This run uses the IHP SG13G2 PDK with a modified .lib file. The gates' delay, capacitance and power values were changed, so the results differ from those of the original IHP SG13G2. The other PDK files (.lef, .gds, wire RC) are unchanged.

==> src/rtl/uart_imem_loader.sv <==
// Packs the UART byte stream into NBYTES-wide instruction-memory writes and stops
// after END_COUNT consecutive END_WORD words; also handles timeout, BREAK and overflow.
module uart_imem_loader #(
  parameter int NBYTES = 4,
  parameter int ADDR_W = 8,
  parameter int DEPTH = 256,
  parameter logic [8*NBYTES-1:0] END_WORD = '1,
  parameter int END_COUNT = 2,
  parameter int TIMEOUT = 65535
) (
  input  logic                  clk,
  input  logic                  rst,
  input  logic                  load_en,
  input  logic                  rx_valid,
  input  logic [7:0]            rx_data,
  input  logic                  rx_break,
  output logic                  mem_we,
  output logic [ADDR_W-1:0]     mem_addr,
  output logic [8*NBYTES-1:0]   mem_wdata,
  output logic                  busy,
  output logic                  write_done,
  output logic [ADDR_W:0]       word_count,
  output logic                  err_timeout,
  output logic                  err_overflow
);
  localparam int W = 8 * NBYTES;
  localparam int IDX_W = (NBYTES > 1) ? $clog2(NBYTES) : 1;
  localparam int TO_W = $clog2(TIMEOUT + 1);
  localparam logic [IDX_W-1:0] LAST_IDX = IDX_W'(NBYTES - 1);
  localparam logic [ADDR_W:0] DEPTH_CNT = (ADDR_W + 1)'(DEPTH);
  localparam logic [TO_W-1:0] TO_LAST = TO_W'(TIMEOUT - 1);
  localparam logic [3:0] END_CNT = 4'(END_COUNT);

  typedef enum logic [1:0] {IDLE, LOAD, DONE} state_t;

  state_t state, state_nxt;
  logic [IDX_W-1:0] byte_idx;
  logic [3:0] marker_cnt;
  logic [TO_W-1:0] to_cnt;
  logic [W-1:0] word_buf, word_full;
  logic take_byte, word_end, is_marker, final_marker, timed_out;

  // Current partial word with the incoming byte dropped into its lane.
  always_comb begin
    word_full = word_buf;
    for (int k = 0; k < NBYTES; k++)
      if (byte_idx == IDX_W'(k)) word_full[8*k +: 8] = rx_data;
  end

  assign take_byte = (state == LOAD) && load_en && rx_valid && !rx_break;
  assign word_end = take_byte && (byte_idx == LAST_IDX);
  assign is_marker = (word_full == END_WORD);
  assign final_marker = word_end && is_marker && ((marker_cnt + 4'd1) == END_CNT);
  assign timed_out = (state == LOAD) && load_en && busy && !rx_valid && !rx_break &&
                     (to_cnt == TO_LAST);

  always_ff @(posedge clk) begin
    if (rst) state <= IDLE;
    else     state <= state_nxt;
  end

  always_comb begin
    state_nxt = state;
    case (state)
      IDLE:    if (load_en) state_nxt = LOAD;
      LOAD:    if (!load_en) state_nxt = IDLE;
               else if (final_marker) state_nxt = DONE;
      DONE:    if (!load_en) state_nxt = IDLE;
      default: state_nxt = IDLE;
    endcase
  end

  always_comb begin
    write_done = (state == DONE);
    busy = (state == LOAD) && (byte_idx != '0);
  end

  always_ff @(posedge clk) begin
    if (rst) begin
      mem_we       <= 1'b0;
      mem_addr     <= '0;
      mem_wdata    <= '0;
      word_count   <= '0;
      err_timeout  <= 1'b0;
      err_overflow <= 1'b0;
      byte_idx     <= '0;
      marker_cnt   <= '0;
      to_cnt       <= '0;
      word_buf     <= '0;
    end else begin
      mem_we <= 1'b0;
      if (state == IDLE && load_en) begin
        word_count   <= '0;
        mem_addr     <= '0;
        err_timeout  <= 1'b0;
        err_overflow <= 1'b0;
        byte_idx     <= '0;
        marker_cnt   <= '0;
        to_cnt       <= '0;
      end else if (state != LOAD || !load_en) begin
        byte_idx <= '0;
        to_cnt   <= '0;
      end else if (rx_break) begin
        byte_idx   <= '0;
        marker_cnt <= '0;
        to_cnt     <= '0;
      end else if (rx_valid) begin
        to_cnt <= '0;
        if (word_end) begin
          byte_idx   <= '0;
          marker_cnt <= is_marker ? marker_cnt + 4'd1 : 4'd0;
          // A full memory drops the word but still counts markers so loading can end.
          if (word_count == DEPTH_CNT) begin
            err_overflow <= 1'b1;
          end else begin
            mem_we     <= 1'b1;
            mem_addr   <= word_count[ADDR_W-1:0];
            mem_wdata  <= word_full;
            word_count <= word_count + 1'b1;
          end
        end else begin
          byte_idx <= byte_idx + 1'b1;
          word_buf <= word_full;
        end
      end else if (timed_out) begin
        byte_idx    <= '0;
        to_cnt      <= '0;
        err_timeout <= 1'b1;
      end else if (busy) begin
        to_cnt <= to_cnt + 1'b1;
      end
    end
  end
endmodule

==> config.mk <==
export PLATFORM = ihp-sg13g2
export DESIGN_NAME = uart_imem_loader
export DESIGN_NICKNAME = d
export VERILOG_FILES = /design/src/rtl/uart_imem_loader.sv
export SDC_FILE = /design/constraint.sdc
export NUM_CORES = 1
export LEC_CHECK = 0
export BUFFER_PORTS_ARGS = -buffer_cell sg13g2_buf_2
export CAP_MARGIN = 10
export CELL_PAD_IN_SITES_DETAIL_PLACEMENT = 0
export CELL_PAD_IN_SITES_GLOBAL_PLACEMENT = 2
export CORE_ASPECT_RATIO = 0.5
export CORE_MARGIN = 20
export CORE_UTILIZATION = 36
export CTS_CLUSTER_DIAMETER = 60
export DETAILED_ROUTE_END_ITERATION = 10
export LIB_FILES = /design/modified/sg13g2_stdcell_typ_1p20V_25C.lib
export PLACE_DENSITY_LB_ADDON = 0.05
export SLEW_MARGIN = 0
export SYNTH_ARGS = -nofsm -noshare
export SYNTH_HDL_FRONTEND = slang
export SYNTH_SLANG_ARGS = --single-unit
==> constraint.sdc <==
create_clock -name clk -period 1.4 [get_ports clk]
set_clock_uncertainty 0.15 [all_clocks]
set_input_delay 0.35 -clock clk [delete_from_list [all_inputs] [get_ports clk]]
set_output_delay 0.35 -clock clk [all_outputs]
set_load 0.005 [all_outputs]
==> ihp-sg13g2_excerpts/config.mk <==
# Excerpt of ihp-sg13g2/config.mk
# A value set with ?= is a default, which the design's own settings replace.
export DONT_USE_CELLS += \
sg13g2_lgcp_1 \
sg13g2_sighold \
sg13g2_slgcp_1 \
sg13g2_dfrbp_2
export IO_PLACER_V ?= Metal2
export IO_PLACER_H ?= Metal3
export MIN_ROUTING_LAYER    ?= Metal2
export MAX_ROUTING_LAYER    ?= Metal5
==> ihp-sg13g2_excerpts/tech.lef <==
# Excerpt of ihp-sg13g2/lef/sg13g2_tech.lef
LAYER Metal2
  TYPE ROUTING ;
  DIRECTION VERTICAL ;
  PITCH 0.48 ;
  WIDTH 0.20 ;
END Metal2
LAYER Metal3
  TYPE ROUTING ;
  DIRECTION HORIZONTAL ;
  PITCH 0.42 ;
  WIDTH 0.20 ;
END Metal3
LAYER Metal4
  TYPE ROUTING ;
  DIRECTION VERTICAL ;
  PITCH 0.48 ;
  WIDTH 0.20 ;
END Metal4
LAYER Metal5
  TYPE ROUTING ;
  DIRECTION HORIZONTAL ;
  PITCH 0.42 ;
  WIDTH 0.20 ;
END Metal5
# Excerpt of ihp-sg13g2/lef/sg13g2_stdcell.lef
SITE CoreSite
  CLASS CORE ;
  SIZE 0.48 BY 3.78 ;
END CoreSite
==> ihp-sg13g2_excerpts/setRC.tcl <==
# Excerpt of ihp-sg13g2/setRC.tcl
# kohm/um and pF/um, for estimates until the routed wires are extracted.
set_layer_rc -layer Metal2 -resistance 2.53519E-03 -capacitance 1.69121E-04
set_layer_rc -layer Metal3 -resistance 1.54329E-03 -capacitance 1.82832E-04
set_layer_rc -layer Metal4 -resistance 6.31424E-04 -capacitance 1.66454E-04
set_layer_rc -layer Metal5 -resistance 6.84051E-04 -capacitance 8.57431E-05
set_wire_rc -signal -resistance 2.07259E-03 -capacitance 1.73072E-04
set_wire_rc -clock -resistance 2.48603E-03 -capacitance 1.44812E-04
==> ihp-sg13g2_excerpts/modified/cells.lib <==
/* Modified .lib (not the original IHP SG13G2 values) */
/* Excerpt of the modified library that the flow read. Cells: for some kinds of gate, the type with
   the most instances after synthesis. Some cells of the worst setup path after layout are included.
   Delay tables are given for some arcs of that path, cut to the rows and columns near its slews and
   loads. The other tables are samples, cut to their first index points. Other cells, attributes and
   tables are omitted. */
/* /design/modified/sg13g2_stdcell_typ_1p20V_25C.lib (modified) */
library (sg13g2_stdcell_typ_1p20V_25C) {
  delay_model : table_lookup;
  capacitive_load_unit (1,pf);
  leakage_power_unit : "1pW";
  time_unit : "1ns";
  voltage_unit : "1V";
  nom_voltage : 1.2;
  power_lut_template (POWER_7x7ds1) {
    variable_1 : input_transition_time;
    variable_2 : total_output_net_capacitance;
  }
  lu_table_template (TIMING_DELAY_7x7ds1) {
    variable_1 : input_net_transition;
    variable_2 : total_output_net_capacitance;
  }
  power_lut_template (passive_POWER_7x1ds1) {
    variable_1 : input_transition_time;
  }
  cell (sg13g2_a21oi_1) {
    area : 9.072;
    cell_leakage_power : 148.82;
    pin (Y) {
      direction : "output";
      function : "!((A1*A2)+B1)";
      timing () {
        related_pin : "A1";
        timing_sense : negative_unate;
        timing_type : combinational;
        cell_rise (TIMING_DELAY_7x7ds1) {
          index_1 ("0.0186, 0.0966, 0.174");
          index_2 ("0.001, 0.0234");
          values ( \
            "0.0398737, 0.151898", \
            "0.0617506, 0.179488", \
            "0.0737261, 0.202684" \
          );
        }
      }
    }
    pin (A1) {
      direction : "input";
      capacitance : 0.00268239;
    }
    pin (A2) {
      direction : "input";
      capacitance : 0.00271405;
    }
    pin (B1) {
      direction : "input";
      capacitance : 0.00256168;
    }
  }
  cell (sg13g2_and2_1) {
    area : 9.072;
    cell_leakage_power : 169.26;
    pin (X) {
      direction : "output";
      function : "(A*B)";
      timing () {
        related_pin : "A";
        timing_sense : positive_unate;
        timing_type : combinational;
        cell_fall (TIMING_DELAY_7x7ds1) {
          index_1 ("0.0186, 0.0966");
          index_2 ("0.001, 0.0234, 0.039");
          values ( \
            "0.0648376, 0.129143, 0.169305", \
            "0.103428, 0.169336, 0.209661" \
          );
        }
      }
    }
    pin (A) {
      direction : "input";
      capacitance : 0.00205947;
    }
    pin (B) {
      direction : "input";
      capacitance : 0.00205426;
    }
  }
  cell (sg13g2_buf_2) {
    area : 9.072;
    cell_leakage_power : 281.395;
    pin (X) {
      direction : "output";
      function : "A";
      timing () {
        related_pin : "A";
        timing_sense : positive_unate;
        timing_type : combinational;
        cell_fall (TIMING_DELAY_7x7ds1) {
          index_1 ("0.0186, 0.0966");
          index_2 ("0.001, 0.0468");
          values ( \
            "0.0811934, 0.163015", \
            "0.129447, 0.212998" \
          );
        }
      }
    }
    pin (A) {
      direction : "input";
      capacitance : 0.00306453;
    }
  }
  cell (sg13g2_dfrbpq_1) {
    area : 48.9888;
    cell_leakage_power : 612.619;
    pin (Q) {
      direction : "output";
      function : "IQ";
    }
    pin (CLK) {
      direction : "input";
      capacitance : 0.00293586;
      internal_power () {
        rise_power (passive_POWER_7x1ds1) {
          index_1 ("0.0186, 0.0966");
          values ( \
            "0.00905838, 0.00874161" \
          );
        }
      }
    }
    pin (D) {
      direction : "input";
      capacitance : 0.0015048;
    }
    pin (RESET_B) {
      direction : "input";
      capacitance : 0.00539186;
    }
    ff (IQ,IQN) {
      clear : "RESET_B'";
      clocked_on : "CLK";
      next_state : "D";
    }
  }
  cell (sg13g2_dfrbpq_2) {
    area : 50.8032;
    pin (Q) {
      direction : "output";
      function : "IQ";
      timing () {
        related_pin : "CLK";
        timing_sense : non_unate;
        timing_type : rising_edge;
        cell_fall (TIMING_DELAY_7x7ds1) {
          index_1 ("0.0186, 0.0966");
          index_2 ("0.001, 0.0468, 0.078");
          values ( \
            "0.198487, 0.272711, 0.314431", \
            "0.243204, 0.317342, 0.359107" \
          );
        }
      }
    }
    pin (CLK) {
      direction : "input";
      capacitance : 0.0029458;
    }
    pin (D) {
      direction : "input";
      capacitance : 0.00150868;
    }
    pin (RESET_B) {
      direction : "input";
      capacitance : 0.00543856;
    }
    ff (IQ,IQN) {
      clear : "RESET_B'";
      clocked_on : "CLK";
      next_state : "D";
    }
  }
  cell (sg13g2_inv_1) {
    area : 5.4432;
    cell_leakage_power : 87.5744;
    pin (Y) {
      direction : "output";
      function : "!(A)";
      timing () {
        related_pin : "A";
        timing_sense : negative_unate;
        timing_type : combinational;
        cell_rise (TIMING_DELAY_7x7ds1) {
          index_1 ("0.0186, 0.0966");
          index_2 ("0.001, 0.0234, 0.039");
          values ( \
            "0.0197421, 0.081501, 0.123012", \
            "0.0382401, 0.122284, 0.165448" \
          );
        }
      }
    }
    pin (A) {
      direction : "input";
      capacitance : 0.00266673;
    }
  }
  cell (sg13g2_mux2_1) {
    area : 18.144;
    cell_leakage_power : 347.338;
    pin (X) {
      direction : "output";
      function : "(!S*A0)+(S*A1)";
      timing () {
        related_pin : "A0";
        timing_sense : positive_unate;
        timing_type : combinational;
        cell_rise (TIMING_DELAY_7x7ds1) {
          index_1 ("0.0186, 0.0966");
          index_2 ("0.001, 0.0234, 0.039");
          values ( \
            "0.104202, 0.197346, 0.255893", \
            "0.151042, 0.244625, 0.3033" \
          );
        }
      }
    }
    pin (A0) {
      direction : "input";
      capacitance : 0.00316983;
    }
    pin (A1) {
      direction : "input";
      capacitance : 0.00328846;
    }
    pin (S) {
      direction : "input";
      capacitance : 0.00575735;
    }
  }
  cell (sg13g2_nand2_1) {
    area : 7.2576;
    cell_leakage_power : 183.615;
    pin (Y) {
      direction : "output";
      function : "!(A*B)";
      timing () {
        related_pin : "A";
        timing_sense : negative_unate;
        timing_type : combinational;
        cell_rise (TIMING_DELAY_7x7ds1) {
          index_1 ("0.0186, 0.0966");
          index_2 ("0.001, 0.0234");
          values ( \
            "0.0224908, 0.0859917", \
            "0.0432685, 0.128218" \
          );
        }
      }
      internal_power () {
        related_pin : "B";
        rise_power (POWER_7x7ds1) {
          index_1 ("0.0186, 0.0966");
          index_2 ("0.001, 0.0234, 0.039");
          values ( \
            "0.00184142, 0.0019807, 0.0019574", \
            "0.00169741, 0.0018522, 0.0018571" \
          );
        }
      }
    }
    pin (A) {
      direction : "input";
      capacitance : 0.0026262;
    }
    pin (B) {
      direction : "input";
      capacitance : 0.00271009;
    }
  }
  cell (sg13g2_nor2_1) {
    area : 7.2576;
    cell_leakage_power : 133.507;
    pin (Y) {
      direction : "output";
      function : "!(A+B)";
      timing () {
        related_pin : "A";
        timing_sense : negative_unate;
        timing_type : combinational;
        cell_rise (TIMING_DELAY_7x7ds1) {
          index_1 ("0.0186, 0.0966");
          index_2 ("0.001, 0.0234");
          values ( \
            "0.0310414, 0.127959", \
            "0.0485518, 0.15099" \
          );
        }
      }
      internal_power () {
        related_pin : "B";
        rise_power (POWER_7x7ds1) {
          index_1 ("0.0186, 0.0966, 0.174");
          index_2 ("0.001, 0.0234");
          values ( \
            "0.00169615, 0.0020134", \
            "0.00163281, 0.00182107", \
            "0.00174982, 0.00180427" \
          );
        }
      }
    }
    pin (A) {
      direction : "input";
      capacitance : 0.00249336;
    }
    pin (B) {
      direction : "input";
      capacitance : 0.00239363;
    }
  }
  cell (sg13g2_o21ai_1) {
    area : 9.072;
    cell_leakage_power : 220.354;
    pin (Y) {
      direction : "output";
      function : "!((A1+A2)*B1)";
      timing () {
        related_pin : "A1";
        timing_sense : negative_unate;
        timing_type : combinational;
        cell_rise (TIMING_DELAY_7x7ds1) {
          index_1 ("0.0186, 0.0966");
          index_2 ("0.001, 0.0234, 0.039");
          values ( \
            "0.0648363, 0.216918, 0.321054", \
            "0.0924879, 0.248351, 0.352762" \
          );
        }
      }
    }
    pin (A1) {
      direction : "input";
      capacitance : 0.00367499;
    }
    pin (A2) {
      direction : "input";
      capacitance : 0.00364125;
    }
    pin (B1) {
      direction : "input";
      capacitance : 0.0034985;
    }
  }
  cell (sg13g2_or2_2) {
    area : 10.8864;
    pin (X) {
      direction : "output";
      function : "(A+B)";
      timing () {
        related_pin : "A";
        timing_sense : positive_unate;
        timing_type : combinational;
        cell_fall (TIMING_DELAY_7x7ds1) {
          index_1 ("0.0186, 0.0966");
          index_2 ("0.001, 0.0468, 0.078");
          values ( \
            "0.110923, 0.183097, 0.217679", \
            "0.139127, 0.21178, 0.246675" \
          );
        }
      }
    }
    pin (A) {
      direction : "input";
      capacitance : 0.00206312;
    }
    pin (B) {
      direction : "input";
      capacitance : 0.00191825;
    }
  }
  cell (sg13g2_or4_1) {
    area : 14.5152;
    cell_leakage_power : 176.235;
    pin (X) {
      direction : "output";
      function : "(A+B+C+D)";
    }
    pin (A) {
      direction : "input";
      capacitance : 0.00217379;
    }
    pin (B) {
      direction : "input";
      capacitance : 0.00209761;
    }
    pin (C) {
      direction : "input";
      capacitance : 0.00207009;
    }
    pin (D) {
      direction : "input";
      capacitance : 0.00200112;
    }
  }
  cell (sg13g2_tiehi) {
    area : 7.2576;
    cell_leakage_power : 134.713;
    pin (L_HI) {
      direction : "output";
      function : "1";
    }
  }
  cell (sg13g2_xor2_1) {
    area : 14.5152;
    cell_leakage_power : 253.199;
    pin (X) {
      direction : "output";
      function : "(A^B)";
      timing () {
        related_pin : "A";
        timing_sense : non_unate;
        timing_type : combinational;
        cell_rise (TIMING_DELAY_7x7ds1) {
          index_1 ("0.0186, 0.0966");
          index_2 ("0.001, 0.0234, 0.039");
          values ( \
            "0.0516791, 0.167787, 0.247309", \
            "0.0768588, 0.196915, 0.276696" \
          );
        }
      }
    }
    pin (A) {
      direction : "input";
      capacitance : 0.0053431;
    }
    pin (B) {
      direction : "input";
      capacitance : 0.00477612;
    }
  }
}
(results with the modified .lib)
[Word level (Yosys, flattened, before mapping)]
Index checks and enable logic that the tools add are counted.
Operators by class
  order comparisons: 0
  equality and inequality tests: 13
  multiply operators: 0
  divide/modulo/power cells: 0
  reductions and logical operators: 33
  add/sub/neg operators: 4
  bitwise operators: 6
  shifts and indexed selects: 0
  mux-type cells: 17
Operator list (number)
  32-bit equality test (second input constant): 1
  8-bit two-way mux: 4
  16-bit by 1-bit adder with 16-bit output (second input constant): 1
  16-bit equality test (second input constant): 1
  4-bit two-way mux: 4
  5-bit AND reduction: 3
  2-bit two-way mux: 7
  1-bit logical AND: 12
  6-bit OR reduction: 2
  9-bit by 1-bit adder with 9-bit output (second input constant): 1
  9-bit equality test (second input constant): 1
  2-bit nonzero test: 4
  2-bit equality test (second input constant): 3
  1-bit NOT: 6
  2-bit case mux with 3 select lines: 1
  3-bit AND reduction: 2
  6-bit AND reduction: 1
  4-bit by 1-bit adder with 4-bit output (second input constant): 1
  2-bit by 1-bit equality test with 1-bit output (second input constant): 2
  4-bit by 2-bit equality test with 1-bit output (second input constant): 1
  2-bit logical NOT: 2
  2-bit inequality test (second input constant): 2
  4-bit AND reduction: 1
  4-bit OR reduction: 1
  other kinds (7): 9
Storage, ports and cells
  RAM bits: 0
  input bits: 13
  ROM bits: 0
  word-level logic and storage cells: 84
  memories: 0
  latch bits: 0
  bits in registers: 108

[Depth between registers and ports, before layout]
  word-level depth: 10
  gate-level depth with buffers: 11

[Worst setup path after synthesis]
Ideal clock, no wire load.
  path type: input -> register
  from: input load_en
  to: register mem_addr[4]
  path slack: -126 ps
  library setup time: 148 ps
  arrival: 1227 ps
  stages on the path: 9
  path buffers: 4
  cell sequence: nand3b_1 -> buf_2 -> nor3_2 -> buf_4 -> and2_1 -> buf_8 -> buf_8 -> nand2_1 -> a21oi_1
Between the ends
  cells in the longest elaborated chain, start to end: 5
  elaborated cells between the ends (all ways): 10
  those cells by class: 1 x bitwise; 9 x reduce/logical
Ends and longest elaborated chain
  start: declaration: line 13  | input logic load_en,
  1-bit logical AND (3 in a row): line 50  | assign take_byte = (state == LOAD) && load_en && rx_valid && !rx_break;
  1-bit logical AND: line 51  | assign word_end = take_byte && (byte_idx == LAST_IDX);
  5-bit AND reduction (no line)
  end signal: assignment: line 117  | mem_addr <= word_count[ADDR_W-1:0];
  end: declaration: line 18  | output logic [ADDR_W-1:0] mem_addr,
Parallel ways exist; a longest one is shown, timed or not.
A chain may end at the register's enable or synchronous reset.

[Worst setup path after layout]
  from: register byte_idx[0]
  to: output busy
Between the ends
  cells in the longest elaborated chain, start to end: 2
Ends and longest elaborated chain
  start: declaration: line 37  | logic [IDX_W-1:0] byte_idx;
  start signal: assignment: line 122  | byte_idx <= byte_idx + 1'b1;
  2-bit nonzero test: line 75  | busy = (state == LOAD) && (byte_idx != '0);
  1-bit logical AND: line 75
  end: declaration: line 20  | output logic busy,
No other way between the ends.

[Use of the excerpt's cells after synthesis]
Cells by type
  dfrbpq_1: number 108, area of all instances 5290.8 sq um
  nand2_1: number 95, area of all instances 689.5 sq um
  nor2_1: number 84, area of all instances 609.6 sq um
  a21oi_1: number 48, area of all instances 435.5 sq um
  mux2_1: number 25, area of all instances 453.6 sq um
  and2_1: number 22, area of all instances 199.6 sq um
  buf_2: number 18, area of all instances 163.3 sq um
  xor2_1: number 15, area of all instances 217.7 sq um
  inv_1: number 7, area of all instances 38.1 sq um
  o21ai_1: number 4, area of all instances 36.3 sq um
  or4_1: number 1, area of all instances 14.5 sq um
  or2_2: number 1, area of all instances 10.9 sq um
  tiehi: number 1, area of all instances 7.3 sq um
  types not in the excerpt (26): number 180, area of all instances 2095.1 sq um
  all cells: number 609, area of all instances 10261.8 sq um

[Cell delays on the worst setup path of the routed design]
With extracted wires. A load is pins plus wire; the timer also models wire resistance, so a delay can differ from the table's value at that load.
Start of the path
  path type: register -> output
  launch clock arrival: 0.4437 ns
Arcs
  dfrbpq_2: timing arc CLK to Q, edge in and out rise to fall, input wire delay 0.0000 ns, input transition 0.0452 ns, fanout 3, load 0.0160 pF, cell delay 0.2380 ns
  buf_2: timing arc A to X, edge in and out fall to fall, input wire delay 0.0002 ns, input transition 0.0446 ns, fanout 2, load 0.0076 pF, cell delay 0.1091 ns
  or2_2: timing arc A to X, edge in and out fall to fall, input wire delay 0.0001 ns, input transition 0.0338 ns, fanout 2, load 0.0108 pF, cell delay 0.1319 ns
  and2_1: timing arc A to X, edge in and out fall to fall, input wire delay 0.0001 ns, input transition 0.0400 ns, fanout 2, load 0.0070 pF, cell delay 0.0927 ns
  buf_2: timing arc A to X, edge in and out fall to fall, input wire delay 0.0000 ns, input transition 0.0364 ns, fanout 2, load 0.0082 pF, cell delay 0.1051 ns
  buf_2: timing arc A to X, edge in and out fall to fall, input wire delay 0.0000 ns, input transition 0.0345 ns, fanout 1, load 0.0084 pF, cell delay 0.1042 ns
End of the path
  arrival: 1.2254 ns
  data required time: 0.9000 ns
  path slack: -0.3254 ns

(results with the modified .lib)
==> metrics <==
status=complete, but fails checks; failing checks=max-fanout violations, negative setup slack; final wirelength=~22,000 um; GPL Wtd Cong=~0.47; crit-path cells=buf_2 -> or2_2 -> and2_1 -> buf_2 -> buf_2; cts bufs inserted=17; Wirelength per Cell=between 20 and 25 um; Final Non-Filler Cells=about 930; number of cell rows=30; Synth Register Bits=~110; register area share after synthesis=51.6%; Ports=67; Routed Antenna Nets=0; signal arrival time at the worst endpoint=1230 ps; starting density of the core=37.9%; endpoint type of the worst setup path=primary output; crit path max fanout=3; latest clock arrival within the worst-skew pair=450 ps; antenna fix cells=0; RSZ-0062 raised after global routing=true; Max clock buf depth=2; syn avg cell area=around 17 um^2; normalized max-slew margin=about nine tenths; initial antenna violation count=0; Crit Path Category=reg -> out; Critical Path Most Common Cell=buf_2; DR DRC count=0; Die Ht=159 um; global-route wire length before repair=between 30,000 and 40,000 um; # Taps=0; Hold Vio Cnt, Final=0; Max Transition Viols Final=0; die footprint=~44,000 um^2; Slowest cell on crit path=dfrbpq_2; fmax=580 MHz; H-tree Lvls=4; GRT overflow=0; CTS tree=done; synthesized cell area=just over 10,000 um^2; vias per cell=between 5 and 6; final period utilization=123%; dominant cell type by area after synthesis=dfrbpq_1; share of layout cells above drive strength 1=around a quarter; pin count of the biggest net entering global routing=17; Cells after DPL=~860; clk slew on worst S/H paths=around 50 ps; Cells after Synth=just over 600; Netlist cell types=39; static leakage=about 1900 nW; synth top area cells=dfrbpq_1, nand2_1, nor2_1, mux2_1, a21oi_1; Synth warnings=1; Finished Core Util=about half; vias in the first global route=approximately 5,100; filler cell count=between 1,500 and 2,000; DP HPWL=16,700 um; VDD IR-drop max=~18,000 uV; Syn-to-layout area delta=36.9%; Storage cell area=roughly 5300 um^2; maxcap violations=0; crit path time final=about 1700 ps; CP max stage delay=approximately 240 ps; Synth top area share=51.6%; cell area after placement=about 12,000 um^2; ys flop type=dfrbpq_1; via count=roughly 4,800; CP Launch Type=register; Finish-stage setup viols=93; commonest non-fill, non-tap cell in the layout=tiehi; multi-input logic area=roughly 4300 um^2; worst path required time=roughly 900 ps; detailed-router iteration count before antenna repair=4; clock sinks=approximately 110; power per standard cell area=~430 nW/um^2; most frequent cells in the layout=tiehi, buf_1, dfrbpq_1, buf_2, nand2_1; clock root buffer=buf_8; DRT iter0 DRCs=213; nets=940; worst slew pin tran=between 200 and 300 ps; number of port buffers=66; fin worst setup slack=-325 ps; GR Util All Layers=between 6 and 7%; Hold WC Path Type=in -> reg; max-fanout violation count=1; Die Span X=~280 um; finished layout cell area=~14,000 um^2; core outline area=27,100 um^2
path summary, 6_finish.rpt:
kind              cells past startpoint       endpoint         start  slack, ps
hold / removal                        3    word_buf[0]    rx_data[0]         20
setup reg to reg                      8  marker_cnt[2]   byte_idx[0]       -280
setup / recovery                      5           busy   byte_idx[0]       -330
hold reg to reg                       1   word_buf[31]  word_buf[31]        150
synth_stat cells, types with 7 or more instances:
library cell and count:
a21oi_1 48, a22oi_1 13, and2_1 22, buf_1 16
buf_2 18, buf_8 14, dfrbpq_1 108, inv_1 7
mux2_1 25, nand2_1 95, nand3_1 27, nand4_1 13
nor2_1 84, nor2_2 11, nor2b_1 16, nor3_1 28
xnor2_1 10, xor2_1 15
layout make-up:
class | count | share of cell area, %
Clock buffer | 21 | 5.59
Inverter | 7 | 0.271
Multi-Input combinational cell | 440 | 30.9
Sequential cell | 108 | 37.8
Tie cell | 108 | 5.58
Timing Repair Buffer | 245 | 19.9
stage by stage:
step                hold slack (ps)  total power [mW]  setup TNS [ps]  setup slack (ps)
finish                         24.5              6.00          -12590              -325
CTS                            8.38              6.06          -12850              -341
floorplan                       125              3.57           -5130              -116
detailed placement              134              3.65          -24860              -548
global route                   13.8              6.22          -23250              -401
global placement                134              3.65          -24200              -338
repair_timing:
| action | CTS | global route |
|---|---|---|
| setup endpoints to repair | 108 | 109 |
| setup buffers | 34 | 14 |
| gates cloned | 0 | 0 |
| pin swaps | 9 | 7 |
| resized for setup | 78 | 20 |
| hold endpoints to repair | 1 | 0 |
| hold buffers | 1 | 0 |
registers in the layout, summed over array words and instances (netlist names):
register / cells
state: 2
byte_idx: 2
mem_addr: 8
err_timeout: 1
mem_wdata: 32
marker_cnt: 4
to_cnt: 16
err_overflow: 1
word_count: 9
word_buf: 32
mem_we: 1
logic make-up (layout without fill, tap and decap cells):
group	Yosys count	in the layout	share of synthesized area (%)
mux	25	25	4.42
compound gates	69	69	6.50
simple gates	321	321	26.6
buf+inv	60	273	7.32
other cells	1	108	0.0707
flops	108	108	51.6
xor+xnor	25	25	3.54
power breakdown:
group | switching (mW) | internal, mW | total [mW]
clock | 1.00 | 1.39 | 2.39
sequential | 0.00195 | 3.41 | 3.41
combinational | 0.128 | 0.0654 | 0.193
routing by layer:
| layer | GRT usage, % | wire length (um) | up-vias |
|---|---|---|---|
| Metal1 | - | - | 2643 |
| Metal2 | 15.6 | 11600 | 2094 |
| Metal3 | 11.4 | 9990 | 44 |
| Metal4 | 0.0482 | 377 | 0 |
| Metal5 | 0 | 0 | - |
worst max-delay path: cells and delay by family, from the launching register on:
kind                   cells  cell delay, ps
DFF                        1             240
and+or+nand+nor            2             220
buffers and inverters      3             320
(Power assumes the default switching activity.)
